## config.mk

```make
export PLATFORM = ihp-sg13g2
export DESIGN_NAME = up_dn_counter_param
export DESIGN_NICKNAME = d
export VERILOG_FILES = /design/src/rtl/up_dn_counter_pkg.sv /design/src/rtl/up_dn_next_calc.sv /design/src/rtl/up_dn_counter_param.sv
export SDC_FILE = /design/constraint.sdc
export NUM_CORES = 1
export LEC_CHECK = 0
export BUFFER_PORTS_ARGS = -buffer_cell sg13g2_buf_2
export CORE_AREA = 22 22 85 88
export DETAILED_ROUTE_END_ITERATION = 8
export DIE_AREA = 0 0 107 110
export PLACE_DENSITY = 0.78
export SYNTH_ARGS = -nofsm -noshare
export SYNTH_HDL_FRONTEND = slang
export SYNTH_HIERARCHICAL = 1
export SYNTH_SLANG_ARGS = --single-unit
export TNS_END_PERCENT = 20
```

## constraint.sdc

```tcl
create_clock -name clk -period 3.3 [get_ports clk]
set_input_delay 0.33 -clock clk [delete_from_list [all_inputs] [get_ports clk]]
set_output_delay 0.33 -clock clk [all_outputs]
set_load 0.01 [all_outputs]
```

## src/rtl/up_dn_counter_pkg.sv

```systemverilog
// Shared types for the parametrised up/down counter: operation encoding and mode constants.
package up_dn_counter_pkg;

  typedef enum logic [1:0] {
    OP_HOLD = 2'd0,
    OP_LOAD = 2'd1,
    OP_INC  = 2'd2,
    OP_DEC  = 2'd3
  } cnt_op_e;

  localparam logic MODE_SAT  = 1'b0;
  localparam logic MODE_WRAP = 1'b1;

endpackage

```

## src/rtl/up_dn_next_calc.sv

```systemverilog
// Combinational next-count calculation with boundary events for one counter operation.
module up_dn_next_calc
  import up_dn_counter_pkg::*;
#(
  parameter int unsigned WIDTH   = 5,
  parameter int unsigned MIN_VAL = 0,
  parameter int unsigned MAX_VAL = 31
) (
  input  cnt_op_e          op,
  input  logic [WIDTH-1:0] cnt,
  input  logic [WIDTH-1:0] load_val,
  input  logic [WIDTH:0]   step_eff,
  input  logic             wrap_mode,
  output logic [WIDTH-1:0] nxt,
  output logic             ovf_ev,
  output logic             unf_ev,
  output logic             wrap_ev,
  output logic             clamp_ev
);

  // Two guard bits: one for carry past 2**WIDTH, one for sign on decrement.
  localparam int unsigned XW = WIDTH + 2;
  localparam logic signed [XW-1:0] MIN_X   = XW'(MIN_VAL);
  localparam logic signed [XW-1:0] MAX_X   = XW'(MAX_VAL);
  localparam logic signed [XW-1:0] RANGE_X = XW'(MAX_VAL - MIN_VAL + 1);

  logic signed [XW-1:0] cnt_x;
  logic signed [XW-1:0] step_x;
  logic signed [XW-1:0] ld_x;
  logic signed [XW-1:0] sum_x;
  logic signed [XW-1:0] diff_x;

  always_comb begin
    cnt_x    = signed'({2'b00, cnt});
    step_x   = signed'({1'b0, step_eff});
    ld_x     = signed'({2'b00, load_val});
    sum_x    = cnt_x + step_x;
    diff_x   = cnt_x - step_x;
    nxt      = cnt;
    ovf_ev   = 1'b0;
    unf_ev   = 1'b0;
    wrap_ev  = 1'b0;
    clamp_ev = 1'b0;
    case (op)
      OP_LOAD: begin
        if (ld_x > MAX_X) begin
          nxt      = WIDTH'(MAX_VAL);
          clamp_ev = 1'b1;
        end else if (ld_x < MIN_X) begin
          nxt      = WIDTH'(MIN_VAL);
          clamp_ev = 1'b1;
        end else begin
          nxt = load_val;
        end
      end
      OP_INC: begin
        if (sum_x <= MAX_X) begin
          nxt = WIDTH'(sum_x);
        end else begin
          ovf_ev = 1'b1;
          if (wrap_mode == MODE_WRAP) begin
            nxt     = WIDTH'(sum_x - RANGE_X);
            wrap_ev = 1'b1;
          end else begin
            nxt = WIDTH'(MAX_VAL);
          end
        end
      end
      OP_DEC: begin
        if (diff_x >= MIN_X) begin
          nxt = WIDTH'(diff_x);
        end else begin
          unf_ev = 1'b1;
          if (wrap_mode == MODE_WRAP) begin
            nxt     = WIDTH'(diff_x + RANGE_X);
            wrap_ev = 1'b1;
          end else begin
            nxt = WIDTH'(MIN_VAL);
          end
        end
      end
      default: nxt = cnt;
    endcase
  end

endmodule

```

## src/rtl/up_dn_counter_param.sv

```systemverilog
// Bounded loadable up/down counter with saturate/wrap mode, sticky ovf/unf and event pulses.
module up_dn_counter_param
  import up_dn_counter_pkg::*;
#(
  parameter int unsigned WIDTH   = 5,
  parameter int unsigned MIN_VAL = 0,
  parameter int unsigned MAX_VAL = (32'd1 << WIDTH) - 32'd1,
  parameter int unsigned STEP_W  = WIDTH
) (
  input  logic              clk,
  input  logic              RST,
  input  logic              en,
  input  logic              load,
  input  logic [WIDTH-1:0]  load_val,
  input  logic              UP,
  input  logic              DOWN,
  input  logic [STEP_W-1:0] step,
  input  logic              wrap_mode,
  input  logic              clr_flags,
  output logic [WIDTH-1:0]  Counter,
  output logic              High,
  output logic              Low,
  output logic              ovf,
  output logic              unf,
  output logic              wrap_p,
  output logic              load_err
);

  localparam int unsigned RANGE = MAX_VAL - MIN_VAL + 1;

  if (MIN_VAL >= MAX_VAL || 64'(MAX_VAL) >= (64'd1 << WIDTH)) begin : g_bad_bounds
    $error("up_dn_counter_param: need MIN_VAL < MAX_VAL < 2**WIDTH");
  end

  cnt_op_e          op;
  logic [WIDTH:0]   step_eff;
  logic [WIDTH-1:0] counter_d, counter_q;
  logic             ovf_d, ovf_q;
  logic             unf_d, unf_q;
  logic             wrap_p_d, wrap_p_q;
  logic             load_err_d, load_err_q;
  logic [WIDTH-1:0] nxt;
  logic             ovf_ev, unf_ev, wrap_ev, clamp_ev;

  // Priority decode (DOWN beats UP) and step clamp to one full range.
  always_comb begin
    op = OP_HOLD;
    if (load) begin
      op = OP_LOAD;
    end else if (en && DOWN) begin
      op = OP_DEC;
    end else if (en && UP) begin
      op = OP_INC;
    end
    if (32'(step) > RANGE) begin
      step_eff = (WIDTH+1)'(RANGE);
    end else begin
      step_eff = (WIDTH+1)'(step);
    end
  end

  up_dn_next_calc #(
    .WIDTH   (WIDTH),
    .MIN_VAL (MIN_VAL),
    .MAX_VAL (MAX_VAL)
  ) u_next_calc (
    .op        (op),
    .cnt       (counter_q),
    .load_val  (load_val),
    .step_eff  (step_eff),
    .wrap_mode (wrap_mode),
    .nxt       (nxt),
    .ovf_ev    (ovf_ev),
    .unf_ev    (unf_ev),
    .wrap_ev   (wrap_ev),
    .clamp_ev  (clamp_ev)
  );

  // Sticky flags: a new event in the clearing cycle keeps the flag set.
  always_comb begin
    counter_d  = nxt;
    ovf_d      = (ovf_q & ~clr_flags) | ovf_ev;
    unf_d      = (unf_q & ~clr_flags) | unf_ev;
    wrap_p_d   = wrap_ev;
    load_err_d = clamp_ev;
  end

  always_ff @(posedge clk) begin
    if (RST) begin
      counter_q  <= WIDTH'(MIN_VAL);
      ovf_q      <= 1'b0;
      unf_q      <= 1'b0;
      wrap_p_q   <= 1'b0;
      load_err_q <= 1'b0;
    end else begin
      counter_q  <= counter_d;
      ovf_q      <= ovf_d;
      unf_q      <= unf_d;
      wrap_p_q   <= wrap_p_d;
      load_err_q <= load_err_d;
    end
  end

  assign Counter  = counter_q;
  assign High     = (counter_q == WIDTH'(MAX_VAL));
  assign Low      = (counter_q == WIDTH'(MIN_VAL));
  assign ovf      = ovf_q;
  assign unf      = unf_q;
  assign wrap_p   = wrap_p_q;
  assign load_err = load_err_q;

endmodule
```

## ihp-sg13g2_excerpts/config.mk

```make
# From ihp-sg13g2/config.mk (excerpt)
# The design's config.mk overrides what is set with ?=.
export DONT_USE_CELLS += \
sg13g2_lgcp_1 \
sg13g2_sighold \
sg13g2_slgcp_1 \
sg13g2_dfrbp_2
export MIN_ROUTING_LAYER    ?= Metal2
export MAX_ROUTING_LAYER    ?= Metal5
```

## ihp-sg13g2_excerpts/tech.lef

```lef
# From ihp-sg13g2/lef/sg13g2_tech.lef (excerpt)
LAYER Metal2
  TYPE ROUTING ;
  DIRECTION VERTICAL ;
  PITCH 0.48 ;
  WIDTH 0.20 ;
END Metal2
LAYER Metal3
  TYPE ROUTING ;
  DIRECTION HORIZONTAL ;
  PITCH 0.42 ;
  WIDTH 0.20 ;
END Metal3
LAYER Metal4
  TYPE ROUTING ;
  DIRECTION VERTICAL ;
  PITCH 0.48 ;
  WIDTH 0.20 ;
END Metal4
LAYER Metal5
  TYPE ROUTING ;
  DIRECTION HORIZONTAL ;
  PITCH 0.42 ;
  WIDTH 0.20 ;
END Metal5
# From ihp-sg13g2/lef/sg13g2_stdcell.lef (excerpt)
SITE CoreSite
  CLASS CORE ;
  SIZE 0.48 BY 3.78 ;
END CoreSite
```

## ihp-sg13g2_excerpts/setRC.tcl

```tcl
# From ihp-sg13g2/setRC.tcl (excerpt)
# Resistance in kohm and capacitance in pF, per um of wire. Final timing uses extracted values instead.
set_layer_rc -layer Metal2 -resistance 2.53519E-03 -capacitance 1.69121E-04
set_layer_rc -layer Metal3 -resistance 1.54329E-03 -capacitance 1.82832E-04
set_layer_rc -layer Metal4 -resistance 6.31424E-04 -capacitance 1.66454E-04
set_layer_rc -layer Metal5 -resistance 6.84051E-04 -capacitance 8.57431E-05
set_wire_rc -signal -resistance 2.07259E-03 -capacitance 1.73072E-04
set_wire_rc -clock -resistance 2.48603E-03 -capacitance 1.44812E-04
```

## ihp-sg13g2_excerpts/cells.lib

```liberty
/* An excerpt, not the whole library; the values are those that the flow read. Cells: for some kinds
   of gate, the type with the most instances after synthesis of the first run. Some cells of the
   worst setup path after synthesis of the first run are included. Delay tables are given for some
   arcs of that path, cut to the rows and columns near its slews and loads. Of an arc's conditions,
   only those that set its delay on the path are kept. Further tables are examples, with their first
   few index points only. Everything else is left out. */
/* ihp-sg13g2/lib/sg13g2_stdcell_typ_1p20V_25C.lib */
library (sg13g2_stdcell_typ_1p20V_25C) {
  delay_model : table_lookup;
  capacitive_load_unit (1,pf);
  leakage_power_unit : "1pW";
  time_unit : "1ns";
  voltage_unit : "1V";
  input_threshold_pct_fall : 50;
  input_threshold_pct_rise : 50;
  nom_temperature : 25;
  nom_voltage : 1.2;
  output_threshold_pct_fall : 50;
  output_threshold_pct_rise : 50;
  slew_lower_threshold_pct_fall : 20;
  slew_lower_threshold_pct_rise : 20;
  slew_upper_threshold_pct_fall : 80;
  slew_upper_threshold_pct_rise : 80;
  operating_conditions (sg13g2_stdcell_typ_1p20V_25C) {
    process : 1;
    temperature : 25;
    voltage : 1.2;
  }
  power_lut_template (POWER_7x7ds1) {
    variable_1 : input_transition_time;
    variable_2 : total_output_net_capacitance;
  }
  lu_table_template (TIMING_DELAY_7x7ds1) {
    variable_1 : input_net_transition;
    variable_2 : total_output_net_capacitance;
  }
  cell (sg13g2_a221oi_1) {
    area : 14.5152;
    pin (Y) {
      direction : "output";
      function : "!((A1*A2)+(B1*B2)+C1)";
      max_capacitance : 0.3;
      timing () {
        related_pin : "B2";
        timing_sense : negative_unate;
        timing_type : combinational;
        when : "(A1 * !A2 * B1 * !C1)";
        cell_fall (TIMING_DELAY_7x7ds1) {
          index_1 ("0.0186, 0.0966");
          index_2 ("0.001, 0.0234");
          values ( \
            "0.0498867, 0.144557", \
            "0.0800068, 0.18212" \
          );
        }
      }
    }
    pin (A1) {
      direction : "input";
      capacitance : 0.00296655;
    }
    pin (A2) {
      direction : "input";
      capacitance : 0.00300247;
    }
    pin (B1) {
      direction : "input";
      capacitance : 0.00292453;
    }
    pin (B2) {
      direction : "input";
      capacitance : 0.00302059;
    }
    pin (C1) {
      direction : "input";
      capacitance : 0.0028559;
    }
  }
  cell (sg13g2_and3_1) {
    area : 12.7008;
    pin (X) {
      direction : "output";
      function : "(A*B*C)";
      max_capacitance : 0.3;
      timing () {
        related_pin : "C";
        timing_sense : positive_unate;
        timing_type : combinational;
        cell_fall (TIMING_DELAY_7x7ds1) {
          index_1 ("0.0186, 0.0966");
          index_2 ("0.001, 0.0234");
          values ( \
            "0.0691248, 0.127808", \
            "0.107598, 0.167" \
          );
        }
      }
    }
    pin (A) {
      direction : "input";
      capacitance : 0.00253572;
    }
    pin (B) {
      direction : "input";
      capacitance : 0.00251441;
    }
    pin (C) {
      direction : "input";
      capacitance : 0.00252248;
    }
  }
  cell (sg13g2_inv_1) {
    area : 5.4432;
    cell_leakage_power : 63.0032;
    pin (Y) {
      direction : "output";
      function : "!(A)";
      max_capacitance : 0.3;
    }
    pin (A) {
      direction : "input";
      capacitance : 0.00286745;
    }
  }
  cell (sg13g2_nand2_1) {
    area : 7.2576;
    cell_leakage_power : 81.2456;
    pin (Y) {
      direction : "output";
      function : "!(A*B)";
      max_capacitance : 0.3;
    }
    pin (A) {
      direction : "input";
      capacitance : 0.00288593;
    }
    pin (B) {
      direction : "input";
      capacitance : 0.00297812;
    }
  }
  cell (sg13g2_nor2_1) {
    area : 7.2576;
    cell_leakage_power : 82.9235;
    pin (Y) {
      direction : "output";
      function : "!(A+B)";
      max_capacitance : 0.3;
    }
    pin (A) {
      direction : "input";
      capacitance : 0.00304068;
    }
    pin (B) {
      direction : "input";
      capacitance : 0.00291906;
    }
  }
  cell (sg13g2_nor2b_1) {
    area : 9.072;
    pin (Y) {
      direction : "output";
      function : "!(A+!B_N)";
      max_capacitance : 0.3;
      timing () {
        related_pin : "B_N";
        timing_sense : positive_unate;
        timing_type : combinational;
        cell_rise (TIMING_DELAY_7x7ds1) {
          index_1 ("0.0186, 0.0966");
          index_2 ("0.001, 0.0234");
          values ( \
            "0.0718906, 0.203199", \
            "0.105429, 0.236985" \
          );
        }
      }
    }
    pin (A) {
      direction : "input";
      capacitance : 0.00292348;
    }
    pin (B_N) {
      direction : "input";
      capacitance : 0.00226593;
    }
  }
  cell (sg13g2_o21ai_1) {
    area : 9.072;
    cell_leakage_power : 126.64;
    pin (Y) {
      direction : "output";
      function : "!((A1+A2)*B1)";
      max_capacitance : 0.3;
      timing () {
        related_pin : "A1";
        timing_sense : negative_unate;
        timing_type : combinational;
        cell_fall (TIMING_DELAY_7x7ds1) {
          index_1 ("0.0186, 0.0966, 0.174, 0.3294");
          index_2 ("0.001, 0.0234");
          values ( \
            "0.0463427, 0.141384", \
            "0.0732122, 0.176555", \
            "0.089886, 0.206298", \
            "0.11147, 0.254549" \
          );
        }
      }
    }
    pin (A1) {
      direction : "input";
      capacitance : 0.00337155;
    }
    pin (A2) {
      direction : "input";
      capacitance : 0.0033406;
    }
    pin (B1) {
      direction : "input";
      capacitance : 0.00320963;
    }
  }
  cell (sg13g2_or4_1) {
    area : 14.5152;
    pin (X) {
      direction : "output";
      function : "(A+B+C+D)";
      max_capacitance : 0.3;
      timing () {
        related_pin : "B";
        timing_sense : positive_unate;
        timing_type : combinational;
        cell_fall (TIMING_DELAY_7x7ds1) {
          index_1 ("0.0186, 0.0966, 0.174");
          index_2 ("0.001, 0.0234");
          values ( \
            "0.181325, 0.268258", \
            "0.207851, 0.294941", \
            "0.227657, 0.315357" \
          );
        }
      }
    }
    pin (A) {
      direction : "input";
      capacitance : 0.00258785;
    }
    pin (B) {
      direction : "input";
      capacitance : 0.00249715;
    }
    pin (C) {
      direction : "input";
      capacitance : 0.00246439;
    }
    pin (D) {
      direction : "input";
      capacitance : 0.00238229;
    }
  }
  cell (sg13g2_xnor2_1) {
    area : 14.5152;
    cell_leakage_power : 194.767;
    pin (Y) {
      direction : "output";
      function : "!(A^B)";
      max_capacitance : 0.3;
      internal_power () {
        related_pin : "B";
        rise_power (POWER_7x7ds1) {
          index_1 ("0.0186, 0.0966");
          index_2 ("0.001, 0.0234");
          values ( \
            "0.00795466, 0.0079216", \
            "0.00761747, 0.00777512" \
          );
        }
      }
    }
    pin (A) {
      direction : "input";
      capacitance : 0.00562179;
    }
    pin (B) {
      direction : "input";
      capacitance : 0.00508831;
    }
  }
}
```

Yosys cells after proc, flatten, opt, wreduce, memory -nomap -nowiden --
Cells that the tools add are included.
Storage, ports and cells: input port bits 18, memories 0, RAM bits 0, logic and storage cells 39, bits in latches 0, register bits 8, memory bits (read-only) 0
Cells by class: reduce and logical (&&, ||, !) cells 4, multiplexer cells 16, $mul 0, magnitude comparators 2, div/mod/pow operators 0, add/sub/neg operators 4, shift-type cells 0, bitwise operators 5, eq/ne operators 4
Operators with widths (number):
- $mux W5 | 4
- $pmux W5 S3 | 1
- $mux W1 | 7
- $add A5 B5 Y6 | 1
- $ge A6 B1 Y1 const B | 1
- $le A6 B5 Y1 const B | 1
- $mux W2 | 3
- $sub A5 B5 Y6 | 1
- $add A5 B1 Y5 const B | 1
- $eq A5 B5 Y1 const B | 1
- $logic_not A5 Y1 | 1
- $sub A5 B1 Y5 const B | 1
- $eq A2 B2 Y1 const B | 2
- $reduce_bool A3 Y1 | 1
- $and A1 B1 Y1 | 2
- $eq A2 B1 Y1 const B | 1
- $logic_and A1 B1 Y1 | 2
- $or A1 B1 Y1 | 2
- $pmux W1 S2 | 1
- $not A1 Y1 | 1

Longest topological paths before layout --
Gate-level depths: netlist of the first run.
depth in word-level cells 7, gate-level depth with buffers 10

Cells and area by module --
Netlist of the first run, hierarchy kept.
By module, submodules not included:
- up_dn_next_calc | seq. area each 0.0 um^2, area each 1171.9 um^2, cells each 116, instances 1
- up_dn_counter_param | seq. area each 440.9 um^2, area each 655.0 um^2, cells each 33, instances 1

Worst setup path before layout of the first run --
Ideal clock, no wire load.
kind input to register, from in step[2], to reg counter_q[1], in the netlist Counter[1], path buffers 1, data arrival time 1278 ps, path slack 1903 ps, setup time 119 ps, cell stages on the path 9, data required time 3181 ps, path through buf_8 > or2_1 > a221oi_1 > nor3_1 > o21ai_1 > and3_1 > or4_1 > nand2b_1 > nor2b_1
Between the ends: cells in the longest elaborated chain, start to end 4, elaborated cells between the ends (all ways) 7, those cells by class 2 x add/sub; 2 x order compare; 3 x mux
Ends and longest elaborated chain:
- start, declared | line up_dn_counter_param.sv:17 | input logic [STEP_W-1:0] step,
- $sub A5 B5 Y6 or $add A5 B5 Y6 (tied branches) | line up_dn_next_calc.sv:38, up_dn_next_calc.sv:37
- $ge A6 B1 Y1 or $le A6 B5 Y1 (tied branches) | line up_dn_next_calc.sv:70, up_dn_next_calc.sv:57
- $mux W5, on equally long branches | line up_dn_next_calc.sv:70, up_dn_next_calc.sv:57
- $pmux W5 S3 * | line up_dn_next_calc.sv:44 | case (op)
- named net counter_d[1] | line up_dn_counter_param.sv:37 | logic [WIDTH-1:0] counter_d, counter_q;
- end signal, assigned | line up_dn_counter_param.sv:90 | counter_q <= WIDTH'(MIN_VAL);
- end signal, assigned | line up_dn_counter_param.sv:96 | counter_q <= counter_d;
- end, declared | line up_dn_counter_param.sv:37
The timed path passes the listed nets; every way through them passes the cells marked *. A chain may end at the register's enable or synchronous reset.

Worst setup path in the final report of the first run --
from reg counter_q[2], in the netlist Counter[2], to reg counter_q[1], in the netlist Counter[1]
Between the ends: cells in the longest elaborated chain, start to end 4, elaborated cells between the ends (all ways) 7, those cells by class 2 x add/sub; 2 x order compare; 3 x mux
Ends and longest elaborated chain (line):
- $sub A5 B5 Y6 or $add A5 B5 Y6 (tied branches) | up_dn_next_calc.sv:38, up_dn_next_calc.sv:37
- $ge A6 B1 Y1 or $le A6 B5 Y1 (tied branches) | up_dn_next_calc.sv:70, up_dn_next_calc.sv:57
- $mux W5, on equally long branches | up_dn_next_calc.sv:70, up_dn_next_calc.sv:57
- $pmux W5 S3 * | up_dn_next_calc.sv:44
- named net counter_d[1] | up_dn_counter_param.sv:37
Marks and branches as above.

The excerpt's cells in the synthesized netlist of the first run --
Cells by type:
- o21ai_1 | number 14, area of all instances 127.0 um^2
- inv_1 | number 14, area of all instances 76.2 um^2
- nor2_1 | number 12, area of all instances 87.1 um^2
- nor2b_1 | number 11, area of all instances 99.8 um^2
- xnor2_1 | number 10, area of all instances 145.2 um^2
- nand2_1 | number 10, area of all instances 72.6 um^2
- a221oi_1 | number 4, area of all instances 58.1 um^2
- and3_1 | number 2, area of all instances 25.4 um^2
- or4_1 | number 1, area of all instances 14.5 um^2
- other types (19) | number 71, area of all instances 1121.1 um^2
- total | number 149, area of all instances 1826.9 um^2

Cell delays on the worst setup path before layout of the first run --
Ideal clock, no wire load.
Start of the path: kind input to register, input arrival 0.3300 ns
Arc by arc:
- buf_8 | timing arc A->X, edges rise->rise, slew at the input 0.0000 ns, fanout 10, load capacitance 0.0338 pF, cell delay 0.0596 ns
- or2_1 | timing arc B->X, edges rise->rise, slew at the input 0.0294 ns, fanout 2, load capacitance 0.0061 pF, cell delay 0.0718 ns
- a221oi_1 | timing arc B2->Y, edges rise->fall, slew at the input 0.0359 ns, fanout 1, load capacitance 0.0030 pF, cell delay 0.0653 ns
- nor3_1 | timing arc B->Y, edges fall->rise, slew at the input 0.0694 ns, fanout 3, load capacitance 0.0099 pF, cell delay 0.1680 ns
- o21ai_1 | timing arc A1->Y, edges rise->fall, slew at the input 0.1642 ns, fanout 2, load capacitance 0.0055 pF, cell delay 0.1107 ns
- and3_1 | timing arc C->X, edges fall->fall, slew at the input 0.0676 ns, fanout 2, load capacitance 0.0049 pF, cell delay 0.1037 ns
- or4_1 | timing arc B->X, edges fall->fall, slew at the input 0.0290 ns, fanout 5, load capacitance 0.0143 pF, cell delay 0.2364 ns
- nand2b_1 | timing arc B->Y, edges fall->rise, slew at the input 0.0781 ns, fanout 1, load capacitance 0.0023 pF, cell delay 0.0506 ns
- nor2b_1 | timing arc B_N->Y, edges rise->rise, slew at the input 0.0363 ns, fanout 1, load capacitance 0.0014 pF, cell delay 0.0819 ns
At the end point: data arrival time 1.2781 ns, data required time 3.1807 ns, path slack 1.9026 ns

==> impl.org, run 1 <==
** Yosys
- The Yosys step of the flow raised 4 warnings.
- Count of mapped cells out of synthesis :: roughly 150
- Synthesized cell area :: between 1500 and 2000 µm²
- The netlist uses 28 different library cells.
- Of the synthesized area, sequential elements account for 0.241.
- Synth Register Bits :: 9
- For this run, the leading register cell type out of synthesis is sg13g2_dfrbpq_1.
- Each instance of the synthesized netlist takes up on average ~12 µm².

** Setup path
- Maximum fanout along the worst path :: 8
- CP Class :: register to register
- The worst setup path is launched from a register.
- Arrival time reported for the critical path endpoint :: approximately 1.8 ns
- Worst EP required :: 3.33 ns
- Length in cells of the worst reg-to-reg path :: 9
- STA classifies the critical path endpoint as a register.

** Clock network
- Hold buffers post-CTS :: 0
- Htree depth :: 1
- Number of buffers created by CTS :: 3
- Master cell of the clock root buffer :: sg13g2_buf_2
- CTS Sinks :: 9
- The later pin in the worst-skew pair is clocked with a latency of approximately 0.15 ns.
- Bufs on Longest Clock Path :: 2
- Once the clock tree was built, the setup fixing pass inserted 0 buffers.
- TritonCTS built the clock tree.
- After clock tree synthesis, the clock-pin slew on the worst setup and hold paths is 0.05 ns.
- After clock tree synthesis, the repair step resized 0 gates.

** Global routing
- Largest net degree at the start of global routing :: 9
- The number of global-route vias before repair was between 1,000 and 1,500.
- Number of antenna violations at the first check in global routing :: 0
- For this run, the total global-route usage over all layers was measured as 0.0492.
- Global routing finished with a remaining overflow of 0.
- The first global-routing pass estimated approximately 6.6 mm of wire.

** Layout
- Layout Nets :: ~210
- Proportion of layout cells with a drive suffix above 1 :: 0.166
- The library cell used most frequently in the layout, excluding fill and tap cells, is sg13g2_buf_2.
- The area growth from synthesis to layout is 18.3%.
- Counting the fill cells in the layout gives ~250.
- The repair_antennas step left the layout with diodes totalling 0.
- The library cells used most frequently in the layout, excluding fill and tap cells, are 31 x sg13g2_buf_2, 15 x sg13g2_inv_1, 14 x sg13g2_o21ai_1, 12 x sg13g2_nor2_1, 11 x sg13g2_nor2b_1.
- After routing the design area is about 2200 µm².

** Timing
- In the finished design, the share of the clock period the worst path needs comes to 0.524.
- Pin slew with the least headroom to its limit :: between 0.2 and 0.25 ns
- Clock skew on the completed layout was measured at 0.00137 ns.
- Hold slack final :: 0.313 ns
- Total Negative Setup Slacks :: 0 ns
- Top achievable clock speed :: 0.579 GHz
- Final setup violation count :: 0
- For the finished layout, the period the worst path requires is 1.73 ns.
- The max-slew violation total from the final report came to 0.
- Worst relative slew slack :: 0.909
- Setup repair after global routing left no endpoint under its margin.
- Pins over their fanout limit :: 0
- The final number of hold-violating endpoints came to 0.

** Pwr
- Dividing total power by cell area gives a power density of around 140 nW/µm².
- Summed over all cells, the static leakage comes to between 100 and 150 nW.
- Across the VDD grid, the largest voltage drop is 1.55 mV.

** Floorplanning
- Row count :: 17
- The die covers between 10,000 and 15,000 µm².
- Core Region :: 4040 µm²
- During tapcell insertion the tool placed 0 well taps.
- Height of the chip :: 110 µm
- Measured along the x axis, the die boundary spans 107 µm.
- I/O pin count :: 29
- Starting density of the core :: 0.452

** Run
- Across the run, the number of max-cap violations was 0.

** Route
- Vias :: about 1,100
- Final wirelength :: around 4.0 mm
- In this run the remaining antenna-violating nets after routing total 0.
- Iteration count of the initial detailed-routing pass :: 4
- After detailed routing, the number of remaining DRC violations is 0.
- Dividing the detail-routed wire length by the instance count gives around 21 µm.
- Via-per-instance ratio :: 5.58
- For this block, the initial DRC count from the detailed router was 55.

** Placement
- # port buffers :: 28
- Instance area at placement :: approximately 2100 µm²
- Post-detailed-placement half-perimeter wirelength :: about 3.3 mm
- Routability congestion estimate :: between 0.5 and 0.6

** Min path
- The min-delay analysis places its worst path in the category register to register.
- The worst hold path was traced through 2 stages.

** Status
- Status :: finished, final reports clean
## cell type report
cell class,instances,area (µm²),share of cell area
clock buffer,3,27.2,0.0126
clock inverter,1,5.44,0.00252
inverter,14,76.2,0.0353
multi-input combinational,117,1200,0.558
sequential,9,441,0.204
tie,12,87.1,0.0403
timing repair buffer,37,319,0.148
## final timing paths
| path | startpoint | to | slack [ns] |
|---|---|---|---|
| max reg2reg | Counter[2] | Counter[1] | 1.57 |
| min | ovf | ovf | 0.31 |
| min reg2reg | ovf | ovf | 0.31 |
| max | Counter[2] | Counter[1] | 1.57 |
## cell usage after synthesis, types with 5 or more instances
cell             instances  area (µm²)
sg13g2_o21ai_1          14         127
sg13g2_a21oi_1           8        72.6
sg13g2_nand2b_1          8        72.6
sg13g2_a21o_1            5        63.5
sg13g2_nor2_1           12        87.1
sg13g2_dfrbpq_1          9         441
sg13g2_nand2_1          10        72.6
sg13g2_inv_1            14        76.2
sg13g2_xnor2_1          10         145
sg13g2_nor2b_1          11        99.8
sg13g2_a22oi_1           6        65.1
sg13g2_nand3_1           6        54.4
## worst max-delay path, stage by stage (launching register included)
cell and delay (ns):
sg13g2_dfrbpq_1 0.23, sg13g2_buf_1 0.18, sg13g2_inv_1 0.15, sg13g2_a22oi_1 0.11, sg13g2_nand4_1 0.21, sg13g2_a21oi_1 0.21
sg13g2_a21oi_1 0.20, sg13g2_o21ai_1 0.14, sg13g2_nand2b_1 0.09, sg13g2_nor2b_1 0.09
## kinds of logic after synthesis
family,count (synthesis),synth area share
and+or+nand+nor,65,0.321
AOI/OAI and AO/OA,37,0.211
buffers and inverters,20,0.0874
xor gates and xnor gates,11,0.0874
DFF,9,0.241
muxes,4,0.0397
other,3,0.0119
## state kept, by name (all words and copies together), names as in the netlist
register and flops:
ovf 1, Counter 5, load_err 1, unf 1, wrap_p 1
## power breakdown
| part | internal [W] | switching, W | total, W |
|---|---|---|---|
| logic | 0.0000485 | 0.0000541 | 0.000103 |
| clock network | 0.0000189 | 0.0000220 | 0.0000410 |
| registers | 0.000156 | 0.00000549 | 0.000161 |
## per-layer routing
layer	track usage	routed length [µm]
Metal2	0.132	2190
Metal5	0	0
Metal3	0.0717	1690
Metal4	0	123
## metrics by stage
step | utilization | setup slack (ns) | power [W] | std cells
2_1_floorplan | - | 1.90 | 0.000237 | 158
3_3_place_gp | 0.527 | 1.60 | 0.000262 | 189
3_5_place_dp | 0.527 | 1.53 | 0.000265 | 189
4_1_cts | 0.535 | 1.58 | 0.000306 | 193
5_1_grt | 0.535 | 1.35 | 0.000323 | 193
6_report | 0.535 | 1.57 | 0.000305 | 193
Power figures use the tool's default switching activity.
==> run 2, diff against run 1 <==
- PLACE_DENSITY: 0.78 -> 0.81
- clock period: 3.3 -> 1.4 ns (I/O delays scaled with it)
==> impl.org, run 2 (synthesized netlist as in run 1, its figures left out) <==
** Status
- The run finished, with violations left.
- The final reports fail on setup timing.

** Timing
- Final setup violation count :: 2 (+2)
- Fin. max-slew vios :: 0 (unchanged)
- Top achievable clock speed :: 0.704 GHz (+22%)
- Setup Skew :: 0.00856 ns (+0.00719 ns)
- Final period util :: 1.01 (+0.490)
- The smallest setup slack after layout came to -0.0199 ns (-1.59 ns).
- The transition at the pin with the smallest max-transition slack came to 0.237 ns (+0.00787 ns).
- The time the worst path needs with I/O delays and setup came to 1.42 ns (-0.309 ns).
- The tightest slew margin relative to the limit is 0.906 (-0.00314).
- Hold slack final :: 0.187 ns (-0.126 ns)
- Pins over their fanout limit :: 0 (unchanged)
- The final number of hold-violating endpoints was 0 (unchanged).
- Setup repair after global routing missed its margin :: yes

** Placement
- The post-detailed-placement half-perimeter wirelength was 3.54 mm (+7.0%).
- The last weighted congestion value of the routability-driven placer is 0.498 (-0.78%).
- The standard cell area after detailed placement is 2200 µm² (+3.5%).
- The number of port buffers was 28 (unchanged).
- Dpl cells :: 199 (+5.3%)

** Floorplanning
- The number of tap cells inserted is 0 (unchanged).
- I/O pin count :: 29 (unchanged)
- Height of the chip :: 110 µm (unchanged)
- Core Region :: 4040 µm² (unchanged)
- Area of the die :: 11,800 µm² (unchanged)
- Die Wd :: 107 µm (unchanged)
- Starting density of the core :: 0.452 (unchanged)
- The number of cell rows was 17 (unchanged).

** Clock network
- The TritonCTS sink count was 9 (unchanged).
- Htree depth :: 1 (unchanged)
- The deepest clock path buffer count was 2 (unchanged).
- Clock transition time at the flip-flop clock pins of the worst setup and hold paths :: 0.06 ns (about the same)
- Worst skew pair latency :: 0.16 ns (about the same)
- TritonCTS built the clock tree.
- Master cell of the clock root buffer :: sg13g2_buf_2
- The CTS buffer count is 3 (unchanged).

** Layout
- Area Growth Syn to Fin :: 25.7%
- Leading cell type in the layout, fill and taps excluded :: sg13g2_buf_2
- Antenna diode count :: 0 (unchanged)
- Non-Filler Cell Area, Final :: 2300 µm² (+6.3%)
- Proportion of layout cells with a drive suffix above 1 :: 0.218 (+0.0526)
- Top library cells by usage in the layout, fill and taps aside :: 35 x sg13g2_buf_2, 18 x sg13g2_buf_1, 15 x sg13g2_inv_1, 14 x sg13g2_o21ai_1
- Final standard cell count with taps included and fillers excluded :: 206 (+6.7%)
- The core occupancy in the finished layout is 0.568 (+0.0337).
- Max FFs per register :: 5 (unchanged)
- The final-stage net count is 225 (+6.1%).

** Global routing
- The first-pass GRT wire length came to 6.62 mm (+0.55%).
- Number of antenna violations at the first check in global routing :: 0 (unchanged)
- Largest net degree at the start of global routing :: 9 (unchanged)
- Global-route usage over all layers :: 0.0504 (+0.00126)
- The number of global-route vias before repair came to 1,086 (+2.0%).
- The aggregate global routing overflow came to 0 (unchanged).

** Setup path
- Arrival time reported for the critical path endpoint :: 1.46 ns (-0.30 ns)
- The worst setup path is captured at a register.
- Among all stages on the critical path, the largest delay is contributed by sg13g2_or4_1.
- Worst EP required :: 1.44 ns (-1.89 ns)
- CP Class :: register to register
- STA classifies the critical path startpoint as a register.
- Cells along the critical path :: and3_1, a221oi_1, buf_2, o21ai_1, o21ai_1, and3_1, or4_1, buf_1, nand2b_1, nor2b_1
- Maximum fanout along the worst path :: 5 (-3)
- The delay of the slowest cell on the worst path is 0.26 ns (+0.03 ns).

** Route
- Via-per-instance ratio :: 5.63 (+0.92%)
- Mean routed wirelength per cell :: 20.9 µm (+0.81%)
- The aggregate routed wire length came to 4.31 mm (+7.6%).
- The number of nets still failing antenna checks after routing was 0 (unchanged).
- The residual DRC count is 0 (unchanged).
- Iteration count of the initial detailed-routing pass :: 4 (unchanged)
- The total vias in the final route is 1,159 (+7.7%).
- Drt initial violations :: 114 (+110%)

** Pwr
- Maximum ir drop on the vdd rail :: 1.33 mV (-14%)
- The overall power consumption came to 0.000756 W (+150%).
- Total leakage power :: 117 nW (-6.5%)
- The power density over the cells came to 329 nW/µm² (+130%).

** Min path
- Class of the tightest hold or removal check :: primary input to register

** Run
- Reported max-cap violation count :: 0 (unchanged)
-- run 2: through the flow --
| step | setup TNS (ns) | setup WS (ns) |
|---|---|---|
| after floorplan | 0 | 0.0309 |
| after global placement | -0.0568 | -0.0319 |
| after detailed placement | -0.175 | -0.0664 |
| after CTS | -0.0107 | -0.00845 |
| after global routing | -0.553 | -0.133 |
| final | -0.0271 | -0.0199 |
-- run 2: worst max-delay path: cells and delay by family (launching register included) --
family / cells / cell delay, ns
flip-flops: 1 / 0.22
AND/OR/NAND/NOR: 5 / 0.65
buffers and inverters: 2 / 0.20
AO/OA/AOI/OAI: 3 / 0.24
-- run 2: final timing paths --
kind	start	to	slack, ns	depth (start not counted)
max	Counter[1]	Counter[1]	-0.02	10
min	clr_flags	ovf	0.19	3
max reg2reg	Counter[1]	Counter[1]	-0.02	10
min reg2reg	ovf	ovf	0.31	2
-- run 2: timing repair --
action	CTS	global route
endpoints found under the setup margin	6	8
hold buffers	0	0
resized for setup	4	7
pin swaps	4	8
setup buffers	0	3
-- run 2: where the power goes --
| group | total (W) | internal (W) | switching [W] |
|---|---|---|---|
| Sequential | 0.000381 | 0.000369 | 0.0000118 |
| Combinational | 0.000271 | 0.000128 | 0.000143 |
| Clock | 0.000104 | 0.0000448 | 0.0000596 |
| Total | 0.000756 | 0.000542 | 0.000214 |
-- run 2: layout make-up --
type                       count  area [µm²]
fill                         248        1740
timing repair buffer          50         421
clock inverter                 1        5.44
multi-input combinational    117        1230
tie                           12        87.1
clock buffer                   3        27.2
inverter                      14        76.2
sequential                     9         446
-- run 2: routing by layer --
layer / share of wire / wire length [µm] / track usage / vias up
Metal1: - / - / - / 617
Metal2: 0.56 / 2420 / 0.138 / 501
Metal3: 0.37 / 1610 / 0.0682 / 41
Metal4: 0.063 / 273 / 0.00368 / 0
Metal5: 0 / 0 / 0 / -
==> run 3, diff against run 2 <==
- PLACE_DENSITY: 0.81 -> 0.76
- SYNTH_HIERARCHICAL: 1 -> not set
==> impl.org, run 3 <==
** Clock network
- The clock transition at the register clock pins on the worst setup and hold paths after CTS was 0.05 ns (about the same).
- Number of buffers created by CTS :: 3 (unchanged)
- Worst skew pair latency :: 0.15 ns (about the same)
- Bufs on Longest Clock Path :: 2 (unchanged)
- CTS placed an instance of sg13g2_buf_2 at the clock tree root.
- The post-CTS repair timing setup buffer count was 0 (unchanged).
- The TritonCTS sink count is 8 (-1).
- The H-tree depth came to 1 (unchanged).
- Hold buffers post-CTS :: 0 (unchanged)
- TritonCTS clock tree :: done
- The number of gates resized after cts was 0 (-4).

** Yosys
- Number of unique standard cell types used by synthesis :: 32 (+14%)
- Sorting the synthesized cells by how often they occur yields 12 x sg13g2_o21ai_1, 11 x sg13g2_nand2_1, 10 x sg13g2_a221oi_1.
- Post-synthesis cell type with the largest combined area :: sg13g2_dfrbpq_1
- The flop and latch count out of synthesis was 8 (-1).
- The post-synthesis instance area is 1640 µm² (-10%).
- The Yosys warning count is 1 (-3).
- The per-instance average area after synthesis was 12.7 µm² (+3.6%).
- Sequential area share after synthesis :: 0.239 (-0.00213)
- For this run, the leading register cell type out of synthesis is sg13g2_dfrbpq_1.
- Count of mapped cells out of synthesis :: 129 (-13%)
- Yosys top cell area share :: 0.239 (-0.00213)
- Dominant cell by count in the synthesized netlist :: sg13g2_o21ai_1
- Sorting the synthesized cells by area gives the leading types as sg13g2_dfrbpq_1 24%, sg13g2_a221oi_1 8.9%, sg13g2_xnor2_1 7.1%.

** Setup path
- The reg2reg setup slack was 0.14 ns (+0.16 ns).
- The maximum fanout along the worst path is 5 (unchanged).
- Terminus of the critical flop-to-flop path :: Counter[4]
- In this run the critical register-to-register path is launched from Counter[0].
- Sort of element at the end of the critical path :: register
- Length in cells of the worst reg-to-reg path :: 7 (-3)
- Worst EP required :: 1.42 ns (-0.02 ns)
- CP Class :: register to register
- STA classifies the critical path startpoint as a register.
- Arrival time reported for the critical path endpoint :: 1.28 ns (-0.18 ns)

** Floorplanning
- Count of inserted tapcells :: 0 (unchanged)
- Row count :: 17 (unchanged)
- Core Region :: 4040 µm² (unchanged)
- The initial standard-cell utilization of the core came to 0.405 (-0.0467).
- Height of the chip :: 110 µm (unchanged)
- I/O pin count :: 29 (unchanged)
- The area of the die was 11,800 µm² (unchanged).
- Die Wd :: 107 µm (unchanged)

** Route
- The aggregate routed wire length came to 3.99 mm (-7.3%).
- The number of nets still failing antenna checks after routing is 0 (unchanged).
- The residual DRC count was 0 (unchanged).
- Detail Route Metal4 WL :: 273 µm (unchanged)
- The routed length per placed instance came to 23.3 µm (+12%).
- The detailed-route vias per instance was 6.26 (+11%).
- The Metal3 routed wirelength is 1.58 mm (-2.2%).
- The iteration-0 DRC count of the detailed router was 73 (-36%).
- Iteration count of the initial detailed-routing pass :: 4 (unchanged)
- Sum of routed wire segments on Metal2 :: 2.14 mm (-12%)
- The total vias in the final route was 1,070 (-7.7%).

** Layout
- The number of flip-flops in the largest register was 5 (unchanged).
- The core occupancy in the finished layout was 0.489 (-0.0790).
- Area Growth Syn to Fin :: 20.7%
- The final instance count without filler cells came to 171 (-17%).
- Top library cells by usage in the layout, fill and taps aside :: 31 x sg13g2_buf_2, 12 x sg13g2_o21ai_1, 11 x sg13g2_nand2_1, 10 x sg13g2_a221oi_1
- Layout Nets :: 191 (-15%)
- The number of antenna repair diodes is 0 (unchanged).
- Non-Filler Cell Area, Final :: 1980 µm² (-14%)
- Proportion of layout cells with a drive suffix above 1 :: 0.228 (+0.00962)
- Number of filler instances in the final layout :: 273 (+10%)
- Leading cell type in the layout, fill and taps excluded :: sg13g2_buf_2

** Timing
- The time the worst path needs with I/O delays and setup was 1.26 ns (-0.156 ns).
- Pin slew with the least headroom to its limit :: 0.303 ns (+0.0663 ns)
- Pins over their fanout limit :: 0 (unchanged)
- The part of the cycle the worst path needs is 0.903 (-0.111).
- The number of failing setup endpoints in the final timing report came to 0 (-2).
- The max-slew violation total from the final report was 0 (unchanged).
- Final count of hold timing violations :: 0 (unchanged)
- The tightest slew margin relative to the limit was 0.879 (-0.0264).
- The final total negative setup slack is 0 ns (+0.0271 ns).
- Setup Skew :: 0.00160 ns (-0.00695 ns)
- Setup repair after global routing missed its margin :: no
- Top achievable clock speed :: 0.791 GHz (+12%)

** Global routing
- The initial antenna violation count was 0 (unchanged).
- The number of global-route vias before repair came to 1,064 (-2.0%).
- Global-route wire length before repair :: 6.28 mm (-5.2%)
- Global-route usage over all layers :: 0.0483 (-0.00207)
- Grt total ovfl :: 0 (unchanged)
- The largest net degree at the start of global routing was 9 (unchanged).

** Min path
- The worst hold path begins at RST.
- The instance count along the most critical hold path came to 2 (-1).
- The worst hold path terminates at unf.
- The worst hold path belongs to the class primary input to register.

** Status
- Status :: finished, final reports clean

** Pwr
- The power density over the cells is 321 nW/µm² (-2.4%).
- Maximum ir drop on the vdd rail :: 1.03 mV (-23%)
- Total leakage power :: 132 nW (+13%)

** Placement
- Post-detailed-placement half-perimeter wirelength :: 3.46 mm (-2.0%)
- The number of port buffers was 27 (-3.6%).
- The standard cell area after detailed placement was 1950 µm² (-12%).
- Dpl cells :: 168 (-16%)
- Routability congestion estimate :: 0.480 (-3.5%)

** Run
- Reported max-cap violation count :: 0 (unchanged)
run 3: cell types whose count changed after synthesis, sizes merged, moves of 3 or more:
cell / delta
nor3: +4
a221oi: +6
nand3: -4
buf: -3
or2: -3
nor2: -4
mux2: -4
a22oi: -4
xor2: +3
nor2b: -4
and2: +4
nor4: +4
inv: -6
run 3: worst max path at each step:
stage / startpoint / endpoint / slack [ns]
final: Counter[0] / Counter[4] / 0.14
after global routing: Counter[0] / Counter[0] / 0.003
after floorplan: Counter[1] / Counter[4] / 0.11
after CTS: Counter[1] / Counter[1] / 0.12
after detailed placement: step[0] / Counter[1] / 0.09
after global placement: step[0] / Counter[4] / 0.14
run 3: final cells by class:
type                    instances  area [µm²]  share of cell area
clock buffers                   3        27.2              0.0138
inverters                       8        45.4              0.0229
multi-input cells             108        1140               0.577
flip-flops and latches          8         394               0.199
tie cells                       9        65.3              0.0330
repair buffers                 35         305               0.154
run 3: critical path: stages (launching register included):
cell,delay (ns)
sg13g2_dfrbpq_1,0.23
sg13g2_nor2b_2,0.10
sg13g2_a221oi_1,0.12
sg13g2_buf_2,0.13
sg13g2_or4_2,0.24
sg13g2_a21o_1,0.11
sg13g2_and4_1,0.08
sg13g2_a221oi_1,0.12
run 3: per-stage QoR:
step	hold WS (ns)	total power, W	setup slack [ns]
floorplan	0.193	0.000477	0.108
global placement	0.294	0.000541	0.137
detailed placement	0.297	0.000548	0.0912
CTS	0.161	0.000633	0.116
global route	0.175	0.000667	0.00342
finish	0.165	0.000635	0.136
run 3: where the power goes:
group,switching (W),internal [W]
registers,0.0000143,0.000326
clock network,0.0000460,0.0000423
logic,0.000116,0.0000903
total,0.000176,0.000459
run 3: cells by family after synthesis:
group	after synthesis	synth area share
AND/OR/NAND/NOR	61	0.354
buffers and inverters	11	0.0554
flip-flops	8	0.239
XOR/XNOR	12	0.106
AO/OA/AOI/OAI	35	0.236
other	2	0.00886
run 3: per-layer routing:
metal | vias to the layer above | track usage | part of all wire
Metal5 | - | 0 | 0
Metal4 | 0 | 0.00204 | 0.068
Metal3 | 52 | 0.0653 | 0.39
Metal2 | 470 | 0.134 | 0.54
Metal1 | 548 | - | -
